===== config.mk =====
export PLATFORM = asap7
export DESIGN_NAME = bcd_stopwatch
export DESIGN_NICKNAME = d
export VERILOG_FILES = /design/src/rtl/bcd_stopwatch_pkg.sv /design/src/rtl/tick_sync_edge.sv /design/src/rtl/bcd_stopwatch.sv
export SDC_FILE = /design/constraint.sdc
export NUM_CORES = 1
export LEC_CHECK = 0
export BUFFER_PORTS_ARGS = -buffer_cell BUFx2_ASAP7_75t_R
export CAP_MARGIN = 15
export CORE_MARGIN = 1
export CORE_UTILIZATION = 50
export CORNER = TC
export DETAILED_ROUTE_END_ITERATION = 16
export GPL_TIMING_DRIVEN = 0
export PLACE_DENSITY = 0.87
export SYNTH_ARGS = -nofsm -noshare
export SYNTH_HDL_FRONTEND = slang
export SYNTH_SLANG_ARGS = --single-unit

===== constraint.sdc =====
# times in ps, capacitances in fF
create_clock -name clk -period 250 [get_ports clk]
set_input_delay 25 -clock clk [delete_from_list [all_inputs] [get_ports clk]]
set_output_delay 25 -clock clk [all_outputs]
set_load 2 [all_outputs]

===== src/rtl/bcd_stopwatch_pkg.sv =====
// Shared types and constants for the BCD stopwatch.
//   state_e  : FSM encoding (IDLE / RUN / PAUSED)
//   digits_t : the four BCD digits, most significant first
//   bcd_step : advance one BCD digit, wrapping at its limit
package bcd_stopwatch_pkg;

    typedef enum logic [1:0] {
        IDLE   = 2'b00,
        RUN    = 2'b01,
        PAUSED = 2'b10
    } state_e;

    localparam logic [3:0] ONES_MAX = 4'd9;
    localparam logic [3:0] TENS_MAX = 4'd5;

    typedef struct packed {
        logic [3:0] min_tens;
        logic [3:0] min_ones;
        logic [3:0] sec_tens;
        logic [3:0] sec_ones;
    } digits_t;

    function automatic logic [3:0] bcd_step(input logic [3:0] d, input logic [3:0] max);
        return (d == max) ? 4'd0 : d + 4'd1;
    endfunction

endpackage


===== src/rtl/tick_sync_edge.sv =====
// Synchronises an asynchronous level and turns its rising edge into a
// single-cycle pulse in the clk domain.
//   clk      : sampling clock
//   rst      : asynchronous active-low reset
//   async_in : asynchronous level input
//   tick     : one-cycle pulse per rising edge of async_in
// Every flop resets to 1 so an input that is already high at reset
// release is not mistaken for a fresh rising edge.
module tick_sync_edge #(
    parameter int SYNC_STAGES = 2
) (
    input  logic clk,
    input  logic rst,
    input  logic async_in,
    output logic tick
);

    logic [SYNC_STAGES-1:0] sync_q, sync_d;
    logic                   hist_q, hist_d;

    always_comb begin
        sync_d = {sync_q[SYNC_STAGES-2:0], async_in};
        hist_d = sync_q[SYNC_STAGES-1];
    end

    always_ff @(posedge clk or negedge rst) begin
        if (!rst) begin
            sync_q <= '1;
            hist_q <= 1'b1;
        end else begin
            sync_q <= sync_d;
            hist_q <= hist_d;
        end
    end

    assign tick = sync_q[SYNC_STAGES-1] & ~hist_q;

endmodule


===== src/rtl/bcd_stopwatch.sv =====
// MM:SS BCD stopwatch advanced by a synchronised divided clock.
//   clk, rst          : system clock, asynchronous active-low reset
//   tick_clk          : slow divided clock, sampled as data
//   start/stop/clear  : single-cycle commands (priority clear > stop > start)
//   running           : high while counting
//   sec_ones..min_tens: registered BCD digits
//   rollover          : one-cycle pulse on 59:59 -> 00:00
module bcd_stopwatch
    import bcd_stopwatch_pkg::*;
#(
    parameter int SYNC_STAGES = 2
) (
    input  logic       clk,
    input  logic       rst,
    input  logic       tick_clk,
    input  logic       start,
    input  logic       stop,
    input  logic       clear,
    output logic       running,
    output logic [3:0] sec_ones,
    output logic [3:0] sec_tens,
    output logic [3:0] min_ones,
    output logic [3:0] min_tens,
    output logic       rollover
);

    logic    tick;
    state_e  state_q, state_d;
    digits_t digits_q, digits_d;
    logic    rollover_q, rollover_d;
    logic    inc, c_so, c_st, c_mo, wrap;

    tick_sync_edge #(.SYNC_STAGES(SYNC_STAGES)) u_tick (
        .clk      (clk),
        .rst      (rst),
        .async_in (tick_clk),
        .tick     (tick)
    );

    // Uses the current state, so a tick on the start edge is not counted.
    assign inc  = (state_q == RUN) & tick & ~stop & ~clear;
    assign c_so = inc  & (digits_q.sec_ones == ONES_MAX);
    assign c_st = c_so & (digits_q.sec_tens == TENS_MAX);
    assign c_mo = c_st & (digits_q.min_ones == ONES_MAX);
    assign wrap = c_mo & (digits_q.min_tens == TENS_MAX);

    always_comb begin
        state_d = state_q;
        if (clear) begin
            state_d = IDLE;
        end else begin
            unique case (state_q)
                IDLE:    if (start) state_d = RUN;
                RUN:     if (stop)  state_d = PAUSED;
                PAUSED:  if (start) state_d = RUN;
                default: state_d = IDLE;
            endcase
        end
    end

    always_comb begin
        digits_d   = digits_q;
        rollover_d = 1'b0;
        if (clear) begin
            digits_d = '0;
        end else begin
            if (inc)  digits_d.sec_ones = bcd_step(digits_q.sec_ones, ONES_MAX);
            if (c_so) digits_d.sec_tens = bcd_step(digits_q.sec_tens, TENS_MAX);
            if (c_st) digits_d.min_ones = bcd_step(digits_q.min_ones, ONES_MAX);
            if (c_mo) digits_d.min_tens = bcd_step(digits_q.min_tens, TENS_MAX);
            rollover_d = wrap;
        end
    end

    always_ff @(posedge clk or negedge rst) begin
        if (!rst) begin
            state_q    <= IDLE;
            digits_q   <= '0;
            rollover_q <= 1'b0;
        end else begin
            state_q    <= state_d;
            digits_q   <= digits_d;
            rollover_q <= rollover_d;
        end
    end

    assign running  = (state_q == RUN);
    assign sec_ones = digits_q.sec_ones;
    assign sec_tens = digits_q.sec_tens;
    assign min_ones = digits_q.min_ones;
    assign min_tens = digits_q.min_tens;
    assign rollover = rollover_q;

endmodule

Word-level counts from Yosys, hierarchy flattened
Index checks and enable logic that the tools add are counted.
{"block": "op_classes", "bitwise": 11, "reduce_logical": 7, "addsub": 4, "eq_ne": 8, "mux": 14}
{"cell": "4-bit 2-to-1 mux", "n": 8}
{"cell": "4-bit by 1-bit adder with 4-bit output (second input constant)", "n": 4}
{"cell": "16-bit 2-to-1 mux", "n": 1}
{"cell": "1-bit AND", "n": 8}
{"cell": "4-bit by 3-bit equality test with 1-bit output (second input constant)", "n": 2}
{"cell": "4-bit equality test (second input constant)", "n": 2}
{"cell": "2-bit nonzero test", "n": 4}
{"cell": "2-bit 2-to-1 mux", "n": 3}
{"cell": "2-bit case mux with 2 select lines", "n": 1}
{"cell": "3-bit by 1-bit inequality test with 1-bit output (second input constant)", "n": 1}
{"cell": "3-bit inequality test (second input constant)", "n": 1}
{"cell": "1-bit NOT", "n": 3}
{"cell": "2-bit by 1-bit equality test with 1-bit output (second input constant)", "n": 1}
{"cell": "2-bit equality test (second input constant)", "n": 1}
{"cell": "2-bit zero test", "n": 1}
{"cell": "2-bit AND reduction", "n": 1}
{"cell": "2-bit OR reduction", "n": 1}
{"cell": "1-bit 2-to-1 mux", "n": 1}
{"block": "word_totals", "word_cells": 52, "output_inout_bits": 18, "reg_bits": 22, "inputBits": 6}

Logic depth before layout (Yosys ltp)
Gate-level depths: netlist of the first run.
{"block": "depth", "ltp_word": 10, "ltp_mapped": 6, "ltp_nobuf": 6}

Cells and area by module
From an unflattened synthesis of the first run, not the netlist that was laid out.
{"block": "hier_totals", "hier_cells": 130, "area_unflattened_um2": 18.006}
{"module": "bcd_stopwatch", "n_inst": 1, "area_each_um2": 16.548, "cells_per_inst": 123, "seq_area_each_um2": 7.203}
{"module": "tick_sync_edge", "n_inst": 1, "area_each_um2": 1.458, "cells_per_inst": 7, "seq_area_each_um2": 1.137}

Least setup slack after synthesis of the first run
Ideal clock, no wire load.
{"block": "synth_path", "kind": "flip-flop to flip-flop", "startpoint": "reg digits_q, in the netlist sec_ones[3]", "endpoint": "reg rollover_q (netlist: rollover)", "arrival_ps": 249.7, "period_less_slack_ps": 271.6, "setup_slack_ps": -21.6, "stages_incl_launch_ff": 6, "n_path_buf": 0, "cell_sequence": "DFFASRHQNx1 INVx1 AND4x1 AND4x2 AND3x1 AND4x2"}
{"block": "synth_via", "elab_chain_cells": 6}
{"element": "start: declaration", "line_no": "bcd_stopwatch.sv:29", "text": "digits_t digits_q, digits_d;"}
{"element": "start signal: assignment", "line_no": "bcd_stopwatch.sv:82", "text": "digits_q <= digits_d;"}
{"element": "4-bit equality test", "line_no": "bcd_stopwatch.sv:42", "text": "assign c_so = inc & (digits_q.sec_ones == ONES_MAX);"}
{"element": "1-bit AND", "line_no": "bcd_stopwatch.sv:42"}
{"element": "1-bit AND", "line_no": "bcd_stopwatch.sv:43", "text": "assign c_st = c_so & (digits_q.sec_tens == TENS_MAX);"}
{"element": "1-bit AND", "line_no": "bcd_stopwatch.sv:44", "text": "assign c_mo = c_st & (digits_q.min_ones == ONES_MAX);"}
{"element": "1-bit AND", "line_no": "bcd_stopwatch.sv:45", "text": "assign wrap = c_mo & (digits_q.min_tens == TENS_MAX);"}
{"element": "1-bit 2-to-1 mux", "line_no": "bcd_stopwatch.sv:64", "text": "if (clear) begin"}
{"element": "named net rollover_d", "line_no": "bcd_stopwatch.sv:30", "text": "logic rollover_q, rollover_d;"}
{"element": "end signal: assignment", "line_no": "bcd_stopwatch.sv:83", "text": "rollover_q <= rollover_d;"}
{"element": "end: declaration", "line_no": "bcd_stopwatch.sv:30"}
The timed path passes the listed nets, and every way through them passes these cells.
A chain may end at the register's enable or synchronous reset.

Worst setup path after layout of the first run
{"block": "layout_path", "startpoint": "reg digits_q, in the netlist sec_ones[0]", "endpoint": "reg digits_q, in the netlist min_tens[1]"}
{"block": "layout_via", "elab_chain_cells": 5}
{"element": "4-bit equality test", "line_no": "bcd_stopwatch.sv:42"}
{"element": "1-bit AND", "line_no": "bcd_stopwatch.sv:42"}
{"element": "1-bit AND", "line_no": "bcd_stopwatch.sv:43"}
{"element": "1-bit AND", "line_no": "bcd_stopwatch.sv:44"}
{"element": "2-bit nonzero test (no line)"}
Every way passes these cells.

==> results of run 1 <==
worst max-delay path: cells and delay by family, from the launching register on:
kind,cells,cell delay [ps]
AND/OR/NAND/NOR,3,118
AO/OA/AOI/OAI,1,10
flip-flops,1,74
buffers and inverters,2,51
synth_stat cells, drive strengths merged (2+ instances only):
| master | instances | area [sq um] |
|---|---|---|
| INV | 25 | 1.22 |
| OR3 | 9 | 0.787 |
| AND3 | 11 | 0.962 |
| AND4 | 8 | 0.846 |
| AO32 | 2 | 0.233 |
| NOR2 | 3 | 0.262 |
| OR4 | 7 | 0.714 |
| OR2 | 2 | 0.175 |
| OAI21 | 3 | 0.350 |
| BUF | 3 | 0.365 |
| OA21 | 7 | 0.714 |
| DFFASRHQN | 22 | 8.34 |
| OA211 | 4 | 0.467 |
| AO21 | 12 | 1.05 |
| NAND2 | 3 | 0.262 |
| AND5 | 4 | 0.467 |
layer usage:
metal / wire (um) / vias up / track usage (%)
M1: - / 580 / -
M3: 205 / 145 / 17.4
M2: 117 / 813 / 15.9
M5: 14 / 0 / 2.41
M7: 0 / - / 0
M4: 51 / 19 / 2.66
M6: 0 / 0 / 0
layout make-up:
class | instances | area share [%]
Sequential cell | 22 | 34.4
Clock buffer | 4 | 1.62
Buffer | 3 | 1.50
Inverter | 25 | 5.23
Tie cell | 22 | 3.97
Tap cell | 42 | 5.05
Multi-Input combinational cell | 78 | 33.1
Timing Repair Buffer | 47 | 15.2
worst min-delay path by stage:
stage | from | to | slack (ps)
CTS | clear | state_q[1] | 0.3
floorplan | rst | u_tick.hist_q | -2
global placement | tick_clk | u_tick.sync_q[0] | 30
detailed placement | tick_clk | u_tick.sync_q[0] | 31
global route | tick_clk | u_tick.sync_q[0] | 2
finish | tick_clk | u_tick.sync_q[0] | 5
state kept, by name (all words and copies together), names as in the netlist:
name,flops
u_tick.hist_q,1
min_ones,4
sec_ones,4
min_tens,4
sec_tens,4
u_tick.sync_q,2
rollover,1
state_q,2
cell families after synthesis:
kind of cell | Yosys count | share of synthesized area, %
buf+inv | 28 | 8.99
compound gates | 30 | 17.8
flops | 22 | 47.2
simple gates | 48 | 25.8
other cells | 1 | 0.247
report_power, final:
group | internal [mW] | total (mW) | leakage [nW] | switching [mW]
Clock | 0.0258 | 0.0571 | 0.443 | 0.0313
Combinational | 0.00703 | 0.0190 | 17.0 | 0.0119
Sequential | 0.0613 | 0.0622 | 3.23 | 0.000963
timing repair:
item | in CTS | in global routing
endpoints found under the hold margin | 27 | 1
gates resized for setup | 3 | 1
pin swaps | 4 | 5
endpoints found under the setup margin | 9 | 10
hold buffers | 7 | 1
setup buffers | 12 | 5
metrics by stage:
step | setup slack (ps) | util (%) | power, mW | std cells
global placement | -19.5 | 64.7 | 0.0794 | 214
CTS | -17.1 | 71.1 | 0.138 | 237
global route | -24.7 | 72.7 | 0.143 | 243
finish | -21.9 | 72.7 | 0.138 | 243
floorplan | -13.1 | - | 0.0749 | 150
detailed placement | -21.8 | 64.7 | 0.0796 | 214
==> reports/metrics.sh, run 1 <==
FINAL_LAYOUT_SIZE_SUFFIX_GT1_SHARE_PCT=42.3
FILLERS=150
NUMBER_OF_GLOBAL_ROUTE_VIAS_BEFORE_REPAIR=1466
REG2REGPATHDEPTH=6
CTS_MADE_BUFFERS=3
POST_ROUTE_SETUP_TNS_PS=-110
LAYOUT_COMMON_CELLS='BUFx2_ASAP7_75t_R, DFFASRHQNx1_ASAP7_75t_R, TIEHIx1_ASAP7_75t_R, BUFx3_ASAP7_75t_R, INVx1_ASAP7_75t_R'
PORT_BUFFERS=22
CRITICAL-PATH-SLOWEST-CELL='DFFASRHQNx1_ASAP7_75t_R'
SYN2LAYOUT_AREA_GROWTH_PCT=37.1
DETAILED_ROUTER_S_FIRST_ITERATION_VIOLATION_COUNT=31
CLK-INSERTION-DELAY-LATE_PS=48
MIN_PERIOD_OVER_PERIOD_PCT=109
DIE_W_UM=7.95
PATH_MAX_FANOUT=10
MIN_PATH_CELLS=3
FLOORPLAN.INITIALDENSITY_PCT=53.0
SYNTH.FF_LATCH_COUNT=22
LAST_WEIGHTED_CONGESTION_VALUE_OF_THE_ROUTABILITY_DRIVEN_PLACER=0.516
VIOLATIONS='negative setup slack'
CP-START-KIND='register'
PATH_CLASS='reg -> reg'
MULTI_INPUT_COMB_AREA_SQ_UM=8.02
NUM_IO_PINS=24
CRIT_PATH_MAX_INCR_DELAY_PS=75
DP_HPWL_UM=269
PATH_CLK_SLEW_PS=37
TIMING_WORST_SLEW_PIN_VALUE_PS=78.7
FINCLKSKEW_PS=3.88
R2R-END='min_tens[1]'
CRIT_PATH_END='min_tens[1]'
CLOCK_SINKS=22
CRITPATHCAPTURETYPE='register'
DR.PASS1.ITERS=2
MOSTFREQUENTLAYOUTCELL='BUFx2_ASAP7_75t_R'
HOLD_PATH.CLASS='in -> reg'
NUMBER_OF_INSTANCES_IN_THE_SYNTHESIZED_NETLIST=129
SETUP-VIOLATIONS-FINAL=9
VIASPERCELL=6.41
CLOCK_TREE_FROM_TRITONCTS='done'
CTSLONGESTPATHBUFFERS=2
TIMING.SLEW.HEADROOM_PCT=75.4
POWER.LEAKAGE_nW=20.7
POSTROUTEWIRELENGTH_UM=389
FINALHOLDVIOLATIONS=0
WORST_R2R_STARTPOINT='sec_ones[0]'
NETLIST-CELL-TYPE-COUNT=24
STATUS='finished with violations'
H-TREE-DEPTH=1
TOTAL_AREA_OF_SEQUENTIAL_CELLS_SQ_UM=8.34
PLACEMENTROWS=21
MAXCAP_VIOLATIONS=0
SYNTH_SEQUENTIAL_AREA_RATIO_PCT=47.2
PLACEMENT.CELL_AREA_SQ_UM=21.6
ROUTE.ANTENNA.REMAINING_NETS=0
SYNTH_AREA_PER_CELL_SQ_UM=0.137
MINIMUM_HOLD_SLACK_PS=4.86
POST_DRT_WL_PER_CELL_UM=1.60
CHIPHEIGHT_UM=7.95
NETLIST_AREA_SQ_UM=17.7
CRITICAL_PATH_REQUIRED_PS=281
GRT_PASS1_WL_UM=632
GRT_SETUP_UNREPAIRED='true'
GRT_MAX_DEGREE=18
VDD_IR_DROP_MAX_mV=3.77
INTERNAL_REG_TO_REG_SETUP_SLACK_PS=-22
SYNTH-ASYNC-RESET-RATIO_PCT=100
OVERFLOW=0
PWR_DENSITY_CELL_nW_PER_UM2=5700
ROUTE.DETAILED.DRC=0
WORST_PATH_MOST_REPEATED_CELL='OR4x1_ASAP7_75t_R'
FP.COREAREA_SQ_UM=33.4
MAXCLOCKFREQUENCY_MHz=3680
CP-STARTPOINT='sec_ones[0]'
FIN_NETS=208
WORST-ENDPOINT-ARRIVAL_PS=303
FINAL_WORST_SETUP_SLACK_PS=-21.9
CLK_ROOT_BUFFER_CELL='BUFx2_ASAP7_75t_R'
DRV_SLEW=0
FIN_AREA_SQ_UM=24.2
TOTAL_GRT_USAGE_PCT=7.89
NUM_ANTENNA_CELLS=0
TOTAL_VIA_COUNT_AFTER_DETAILED_ROUTING=1557
FINALWORSTPATHREQUIREDPERIOD_PS=272
YS.FLOP_TYPE='DFFASRHQNx1_ASAP7_75t_R'
YOSYS_SYNTHESIS_WARNING_COUNT=1
OVERALL_DIE_AREA_SQ_UM=63.2
PATH_CELLS='BUFx3, OR4x1, OR4x1, BUFx6f, OR4x1, OAI21x1'
No activity file was read; power rests on OpenSTA's default activity.
==> run 2: changes to the inputs <==
--- a/config.mk
+++ b/config.mk
@@ -6,10 +6,10 @@
 export NUM_CORES = 1
 export LEC_CHECK = 0
 export BUFFER_PORTS_ARGS = -buffer_cell BUFx2_ASAP7_75t_R
-export CAP_MARGIN = 15
 export CORE_MARGIN = 1
 export CORE_UTILIZATION = 50
 export CORNER = TC
+export CTS_BUF_LIST = BUFx16f_ASAP7_75t_R
 export DETAILED_ROUTE_END_ITERATION = 16
 export GPL_TIMING_DRIVEN = 0
 export PLACE_DENSITY = 0.87
==> reports/metrics.sh, run 2 (synthesis gave the netlist of run 1 again) <==
CTSLONGESTPATHBUFFERS=2  # unchanged
GRT_MAX_DEGREE=23  # +5
FINALWORSTPATHREQUIREDPERIOD_PS=263  # -8.53 ps
PATH_CLASS='reg -> reg'
FLOORPLAN.INITIALDENSITY_PCT=53.0  # unchanged
TOTAL_VIA_COUNT_AFTER_DETAILED_ROUTING=1505  # -3.3%
FINAL_WORST_SETUP_SLACK_PS=-13.4  # +8.53 ps
CTS_MADE_BUFFERS=3  # unchanged
TIMING.SLEW.HEADROOM_PCT=66.7  # -8.7 points
OVERFLOW=0  # unchanged
PWR_DENSITY_CELL_nW_PER_UM2=8490  # +49%
R2R-END='min_tens[1]'
CRITICAL_PATH_REQUIRED_PS=269  # -12 ps
FIN_UTIL_PCT=72.0  # -0.61 points
FINALHOLDVIOLATIONS=0  # unchanged
GRT_PASS1_WL_UM=605  # -4.3%
WORST_HOLD_STARTPOINT='clear'
P_SEQ_SHARE_PCT=31.0  # -14 points
CLK-INSERTION-DELAY-LATE_PS=37  # -11 ps
PLACE_INST=214  # unchanged
CELLINTERNALPOWER_mW=0.152  # +62%
INTERNAL_REG_TO_REG_SETUP_SLACK_PS=-13  # +9 ps
VIOLATIONS='negative setup slack'
CHIPHEIGHT_UM=7.95  # unchanged
FINAL_CELL_COUNT_NO_FILL=233  # -4.1%
PATH_CLK_SLEW_PS=11  # -26 ps
CRITPATHCAPTURETYPE='register'
DR.PASS1.ITERS=2  # unchanged
STATUS='finished with violations'
ROUTE.ANTENNA.REMAINING_NETS=0  # unchanged
LAST_WEIGHTED_CONGESTION_VALUE_OF_THE_ROUTABILITY_DRIVEN_PLACER=0.516  # unchanged
LAYOUT_COMMON_CELLS='BUFx2_ASAP7_75t_R, DFFASRHQNx1_ASAP7_75t_R, TIEHIx1_ASAP7_75t_R, INVx1_ASAP7_75t_R, BUFx3_ASAP7_75t_R'
TIMING_WORST_SLEW_PIN_VALUE_PS=106  # +27.8 ps
VDD_IR_DROP_MAX_mV=8.58  # +130%
POSTROUTEWIRELENGTH_UM=380  # -2.3%
REG2REGPATHDEPTH=6  # unchanged
WORST_R2R_STARTPOINT='sec_tens[1]'
PLACEMENTROWS=21  # unchanged
MIN_PERIOD_OVER_PERIOD_PCT=105  # -3.4 points
VIASPERCELL=6.46  # +0.81%
ROUTE.DETAILED.DRC=0  # unchanged
MOSTFREQUENTLAYOUTCELL='BUFx2_ASAP7_75t_R'
TOTAL_GRT_USAGE_PCT=7.70  # -0.19 points
DRV_SLEW=0  # unchanged
OVERALL_DIE_AREA_SQ_UM=63.2  # unchanged
COMB_POWER_SHARE_PCT=8.2  # -5.5 points
H-TREE-DEPTH=1  # unchanged
POST_ROUTE_SETUP_TNS_PS=-44.5  # +65.2 ps
POST_DRT_WL_PER_CELL_UM=1.63  # +1.9%
WORST_PATH_MOST_REPEATED_CELL='OR4x1_ASAP7_75t_R'
HOLD_END='sec_ones[1]'
FIN_TOTAL_PWR_mW=0.204  # +48%
MINIMUM_HOLD_SLACK_PS=0.873  # -3.98 ps
FINCLKSKEW_PS=1.84  # -2.04 ps
POWER_FRAC_CLOCK_PCT=60.8  # +20 points
GRT_SETUP_UNREPAIRED='true'
FP.COREAREA_SQ_UM=33.4  # unchanged
MAXCAP_VIOLATIONS=0  # unchanged
NUMBER_OF_GLOBAL_ROUTE_VIAS_BEFORE_REPAIR=1354  # -7.6%
PATH_MAX_FANOUT=10  # unchanged
DETAILED_ROUTER_S_FIRST_ITERATION_VIOLATION_COUNT=24  # -23%
HOLD_PATH.CLASS='in -> reg'
SETUP-VIOLATIONS-FINAL=9  # unchanged
FIN_NETS=198  # -4.8%
CLOCK_SINKS=22  # unchanged
SWITCHING_SHARE_PCT=25.5  # -6.4 points
PORT_BUFFERS=22  # unchanged
CLOCK_TREE_FROM_TRITONCTS='done'
CLK_ROOT_BUFFER_CELL='BUFx16f_ASAP7_75t_R'
CP-START-KIND='register'
CRIT_PATH_MAX_INCR_DELAY_PS=72  # -3 ps
PATH_CELLS='INVx2, OR4x1, OR4x1, BUFx6f, OR4x1, OAI21x1'
POWER.LEAKAGE_nW=20.8  # +0.59%
TOTAL_SWITCHING_POWER_mW=0.0520  # +18%
SYN2LAYOUT_AREA_GROWTH_PCT=35.9
DIE_W_UM=7.95  # unchanged
NUM_ANTENNA_CELLS=0  # unchanged
MIN_PATH_CELLS=2  # -1
CRITICAL-PATH-SLOWEST-CELL='DFFASRHQNx1_ASAP7_75t_R'
NUM_IO_PINS=24  # unchanged
DP_HPWL_UM=269  # unchanged
WORST-ENDPOINT-ARRIVAL_PS=283  # -21 ps
FINAL_LAYOUT_SIZE_SUFFIX_GT1_SHARE_PCT=38.7  # -3.5 points
MAXCLOCKFREQUENCY_MHz=3800  # +3.2%
[run 2: power groups by stage]
stage / combinational (mW) / sequential, mW / clock [mW]
2_1_floorplan: 0.0106 / 0.0643 / 0
3_3_place_gp: 0.0151 / 0.0643 / 0
3_5_place_dp: 0.0152 / 0.0644 / 0
4_1_cts: 0.0159 / 0.0632 / 0.125
5_1_grt: 0.0177 / 0.0634 / 0.127
6_report: 0.0167 / 0.0634 / 0.124
[run 2: worst max-delay path by stage]
stage,slack [ps],endpoint,cells past startpoint,startpoint
after floorplan,-13,rollover,5,sec_ones[0]
after global placement,-19,rollover,5,sec_ones[0]
after detailed placement,-22,rollover,5,sec_ones[0]
after CTS,-12,min_tens[1],6,sec_ones[0]
after global routing,-18,min_tens[1],6,sec_tens[1]
final,-13,min_tens[1],6,sec_tens[1]
[run 2: what timing repair did]
item                                    CTS  global route
gates resized for setup                   0             4
hold buffers                              1             0
setup buffers                             9             5
hold endpoints to repair                  1             0
pin swaps                                 3             3
endpoints found under the setup margin    8             9
[run 2: critical path: cells and delay by family (launching register included)]
family | cells | cell delay [ps]
flip-flops | 1 | 72
AND/OR/NAND/NOR | 3 | 121
buffers and inverters | 2 | 42
AO/OA/AOI/OAI | 1 | 10
[run 2: through the flow]
step / instance area (sq um) / worst slack [ps]
2_1_floorplan: 18.7 / -13.1
3_3_place_gp: 21.6 / -19.5
3_5_place_dp: 21.6 / -21.8
4_1_cts: 23.5 / -11.5
5_1_grt: 24.0 / -18.1
6_report: 24.0 / -13.4
[run 2: cell type report]
type,instances,area (sq um)
fill,147,9.33
timing repair buffer,37,2.96
tap,42,1.22
clock inverter,1,0.0583
multi-input combinational,78,7.90
inverter,25,1.27
sequential,22,8.34
clock buffer,3,0.962
tie,22,0.962
buffer,3,0.365
[run 2: layer usage]
metal  global-route usage, %  vias to the layer above  wire (um)
M7                         0                        -          0
M6                         0                        0          0
M5                      2.55                        0         13
M4                      2.60                       17         49
M3                      16.8                      128        198
M2                      15.6                      800        118
M1                         -                      560          -
==> run 3: changes to the inputs <==
--- a/config.mk
+++ b/config.mk
@@ -15,4 +15,6 @@
 export PLACE_DENSITY = 0.87
 export SYNTH_ARGS = -nofsm -noshare
 export SYNTH_HDL_FRONTEND = slang
+export SYNTH_HIERARCHICAL = 1
+export SYNTH_MINIMUM_KEEP_SIZE = 0
 export SYNTH_SLANG_ARGS = --single-unit
==> reports/metrics.sh, run 3 <==
POST_ROUTE_SETUP_TNS_PS=-382  # -338 ps
OVERFLOW=0  # unchanged
NETLIST_AREA_SQ_UM=18.0  # +1.8%
FINALWORSTPATHREQUIREDPERIOD_PS=291  # +27.5 ps
TOTAL_VIA_COUNT_AFTER_DETAILED_ROUTING=1414  # -6.0%
FP.COREAREA_SQ_UM=33.7  # +0.92%
FIN_NETS=194  # -2.0%
CLK-INSERTION-DELAY-LATE_PS=37  # about the same
VIOLATIONS='negative setup slack'
SYNTH-ASYNC-RESET-RATIO_PCT=100  # unchanged
CRITPATHCAPTURETYPE='register'
FIN_AREA_SQ_UM=24.1  # +0.24%
INTERNAL_REG_TO_REG_SETUP_SLACK_PS=-41  # -27 ps
POST_DRT_WL_PER_CELL_UM=1.56  # -4.4%
TOTAL_SWITCHING_POWER_mW=0.0519  # -0.31%
FLOORPLAN.INITIALDENSITY_PCT=53.5  # +0.47 points
PATH_CLASS='reg -> reg'
CLK_ROOT_BUFFER_CELL='BUFx16f_ASAP7_75t_R'
DETAILED_ROUTER_S_FIRST_ITERATION_VIOLATION_COUNT=21  # -13%
CRITICAL_PATH_REQUIRED_PS=268  # about the same
VDD_IR_DROP_MAX_mV=4.21  # -51%
CLOCK_SINKS=22  # unchanged
WORST_HOLD_STARTPOINT='clear'
CELLINTERNALPOWER_mW=0.152  # about the same
FINCLKSKEW_PS=1.88  # +0.0322 ps
FINAL_WORST_SETUP_SLACK_PS=-40.9  # -27.5 ps
PATH_CLK_SLEW_PS=11  # about the same
POST_SYNTH_MAIN_AREA_CONTRIBUTORS='DFFASRHQNx1_ASAP7_75t_R, INVx1_ASAP7_75t_R, OAI21x1_ASAP7_75t_R'
FINAL_LAYOUT_SIZE_SUFFIX_GT1_SHARE_PCT=37.4  # -1.3 points
SYNTH_COMPOUND_GATE_AREA_SHARE_PCT=18.2  # +0.41 points
CP-START-KIND='register'
CTS_MADE_BUFFERS=3  # unchanged
MOSTFREQUENTLAYOUTCELL='BUFx2_ASAP7_75t_R'
MAIN_COMBINATIONAL_CELL_FAMILY_BY_AREA_AFTER_SYNTHESIS='simple AND/OR/NAND/NOR gates'
SYN2LAYOUT_AREA_GROWTH_PCT=33.8
GRT_SETUP_UNREPAIRED='true'
NUMBER_OF_GLOBAL_ROUTE_VIAS_BEFORE_REPAIR=1321  # -2.4%
STATUS='finished with violations'
WORST_R2R_STARTPOINT='u_tick/sync_q[1]'
CTSLONGESTPATHBUFFERS=2  # unchanged
GRT_MAX_DEGREE=23  # unchanged
PLACEMENTROWS=21  # unchanged
NUM_IO_PINS=24  # unchanged
DRV_SLEW=0  # unchanged
SETUP-VIOLATIONS-FINAL=15  # +6
YOSYS.AREA_SHARE.ADDER_PCT=0  # unchanged
SWITCHING_SHARE_PCT=25.4  # -0.068 points
TIMING.SLEW.HEADROOM_PCT=68.5  # +1.8 points
POWER_FRAC_CLOCK_PCT=60.9  # about the same
FILLERS=161  # +9.5%
FINALHOLDVIOLATIONS=0  # unchanged
PWR_DENSITY_CELL_nW_PER_UM2=8470  # -0.29%
P_SEQ_SHARE_PCT=31.1  # about the same
SYNTH.FF_LATCH_COUNT=22  # unchanged
MAXCAP_VIOLATIONS=0  # unchanged
HOLD_PATH.CLASS='in -> reg'
TOTAL_GRT_USAGE_PCT=6.96  # -0.75 points
MAXCLOCKFREQUENCY_MHz=3440  # -9.4%
MIN_PERIOD_OVER_PERIOD_PCT=116  # +11 points
DR.PASS1.ITERS=2  # unchanged
YOSYS.AREA_SHARE.SIMPLE_PCT=23.6  # -2.2 points
NUMBER_OF_INSTANCES_IN_THE_SYNTHESIZED_NETLIST=130  # +0.78%
LAST_WEIGHTED_CONGESTION_VALUE_OF_THE_ROUTABILITY_DRIVEN_PLACER=0.525  # +1.8%
POWER.LEAKAGE_nW=20.8  # -0.17%
MIN_PATH_CELLS=2  # unchanged
TIMING_WORST_SLEW_PIN_VALUE_PS=101  # -5.75 ps
SYNTH_AREA_PER_CELL_SQ_UM=0.139  # +1.0%
ROUTE.ANTENNA.REMAINING_NETS=0  # unchanged
CP-STARTPOINT='u_tick/sync_q[1]'
CLOCK_TREE_FROM_TRITONCTS='done'
PLACEMENT.CELL_AREA_SQ_UM=21.7  # +0.68%
SYNTH.LARGEST_AREA_CELL='DFFASRHQNx1_ASAP7_75t_R'
NETLIST.AREA_LEADER.SHARE_PCT=46.3  # -0.84 points
NUM_ANTENNA_CELLS=0  # unchanged
HOLD_END='min_tens[1]'
YOSYS_SYNTHESIS_WARNING_COUNT=33  # +32
ROUTE.DETAILED.DRC=0  # unchanged
R2R-END='min_tens[1]'
NETLIST-CELL-TYPE-COUNT=31  # +29%
GRT_PASS1_WL_UM=592  # -2.1%
PATH_MAX_FANOUT=4  # -6
DIE_W_UM=8.00  # +0.68%
PORT_BUFFERS=22  # unchanged
VIASPERCELL=6.17  # -4.4%
CHIPHEIGHT_UM=8.00  # +0.68%
REG2REGPATHDEPTH=8  # +2
WORST-ENDPOINT-ARRIVAL_PS=309  # +26 ps
POSTROUTEWIRELENGTH_UM=357  # -6.1%
H-TREE-DEPTH=1  # unchanged
YS.FLOP_TYPE='DFFASRHQNx1_ASAP7_75t_R'
NETLIST_TOP_CELLS_COUNT='DFFASRHQNx1_ASAP7_75t_R, INVx1_ASAP7_75t_R, OAI21x1_ASAP7_75t_R, OR3x1_ASAP7_75t_R'
OVERALL_DIE_AREA_SQ_UM=64.0  # +1.4%
COMB_POWER_SHARE_PCT=8.0  # -0.2 points
DP_HPWL_UM=250  # -6.8%
SYNTH_XOR_XNOR_AREA_SHARE_PCT=1.78  # +1.8 points
SYNTH_SEQUENTIAL_AREA_RATIO_PCT=46.3  # -0.84 points
LAYOUT_COMMON_CELLS='BUFx2_ASAP7_75t_R, DFFASRHQNx1_ASAP7_75t_R, TIEHIx1_ASAP7_75t_R, INVx1_ASAP7_75t_R'
[run 3: cell types whose count changed in the layout (fill, tap and decap cells not counted), sizes merged, moves of 2 or more]
cell and change:
AND2 +6, AND4 -6, AND3 -5, AO21 -5
OAI21 +5, AOI21 +4, AND5 -3, BUF -3
OR5 +3, NAND2 +2, OA21 -2, OA211 -2
XNOR2 +2
[run 3: logic make-up (layout without fill, tap and decap cells)]
logic type / Yosys count / after routing
AO/OA/AOI/OAI: 30 / 30
AND/OR/NAND/NOR: 44 / 44
buffers and inverters: 30 / 67
other: 2 / 22
flip-flops: 22 / 22
XOR/XNOR: 2 / 2
[run 3: how the worst max path moves through the flow]
stage | endpoint | slack, ps | cells after the start
global route | min_tens[1] | -47 | 8
floorplan | min_tens[1] | -48 | 8
finish | min_tens[1] | -41 | 8
CTS | min_tens[1] | -46 | 8
detailed placement | min_tens[1] | -60 | 8
global placement | min_tens[1] | -57 | 8
[run 3: power by group through the flow]
stage | sequential, mW | clock [mW] | combinational [mW]
final | 0.0634 | 0.124 | 0.0163
after global routing | 0.0635 | 0.127 | 0.0172
after floorplan | 0.0645 | 0 | 0.0103
after CTS | 0.0634 | 0.125 | 0.0160
after detailed placement | 0.0646 | 0 | 0.0150
after global placement | 0.0646 | 0 | 0.0147
[run 3: final cells by class]
cell class / instances / area [sq um] / share of cell area [%]
Tap cell: 42 / 1.22 / 5.08
Clock buffer: 3 / 0.962 / 3.99
Clock inverter: 1 / 0.0583 / 0.242
Buffer: 4 / 0.510 / 2.12
Multi-Input combinational cell: 76 / 8.06 / 33.5
Timing Repair Buffer: 33 / 2.67 / 11.1
Inverter: 26 / 1.31 / 5.44
Sequential cell: 22 / 8.34 / 34.6
Tie cell: 22 / 0.962 / 3.99
[run 3: routing by layer]
layer / wire, um / GRT usage (%) / vias to the layer above
M1: - / - / 532
M2: 127 / 14.8 / 775
M3: 187 / 14.8 / 92
M4: 30 / 1.89 / 15
M5: 12 / 2.44 / 0
M6: 0 / 0 / 0
M7: 0 / 0 / -
[run 3: critical path, stage by stage (launching register included)]
cell and delay (ps):
DFFASRHQNx1_ASAP7_75t_R 66, INVx4_ASAP7_75t_R 12, AND2x4_ASAP7_75t_R 19, INVx2_ASAP7_75t_R 6, OR5x1_ASAP7_75t_R 45, BUFx6f_ASAP7_75t_R 22, OR4x2_ASAP7_75t_R 44, OR4x1_ASAP7_75t_R 42
AOI21x1_ASAP7_75t_R 14
[run 3: per-stage QoR]
step | utilization (%) | instances | hold WS, ps | worst slack, ps | total power [mW]
detailed placement | 64.5 | 214 | 30.5 | -60.4 | 0.0797
CTS | 70.1 | 226 | 1.97 | -46.3 | 0.204
floorplan | - | 150 | -1.67 | -47.8 | 0.0748
finish | 71.6 | 229 | 2.92 | -40.9 | 0.204
global placement | 64.5 | 214 | 30.4 | -57.0 | 0.0793
global route | 71.6 | 229 | 2.63 | -46.5 | 0.208
[run 3: what timing repair did]
action	4_1_cts	5_1_grt
setup buffers	7	3
pin swaps	4	9
hold buffers	1	0
resized for setup	2	4
endpoints found under the hold margin	1	0
setup endpoints to repair	15	16
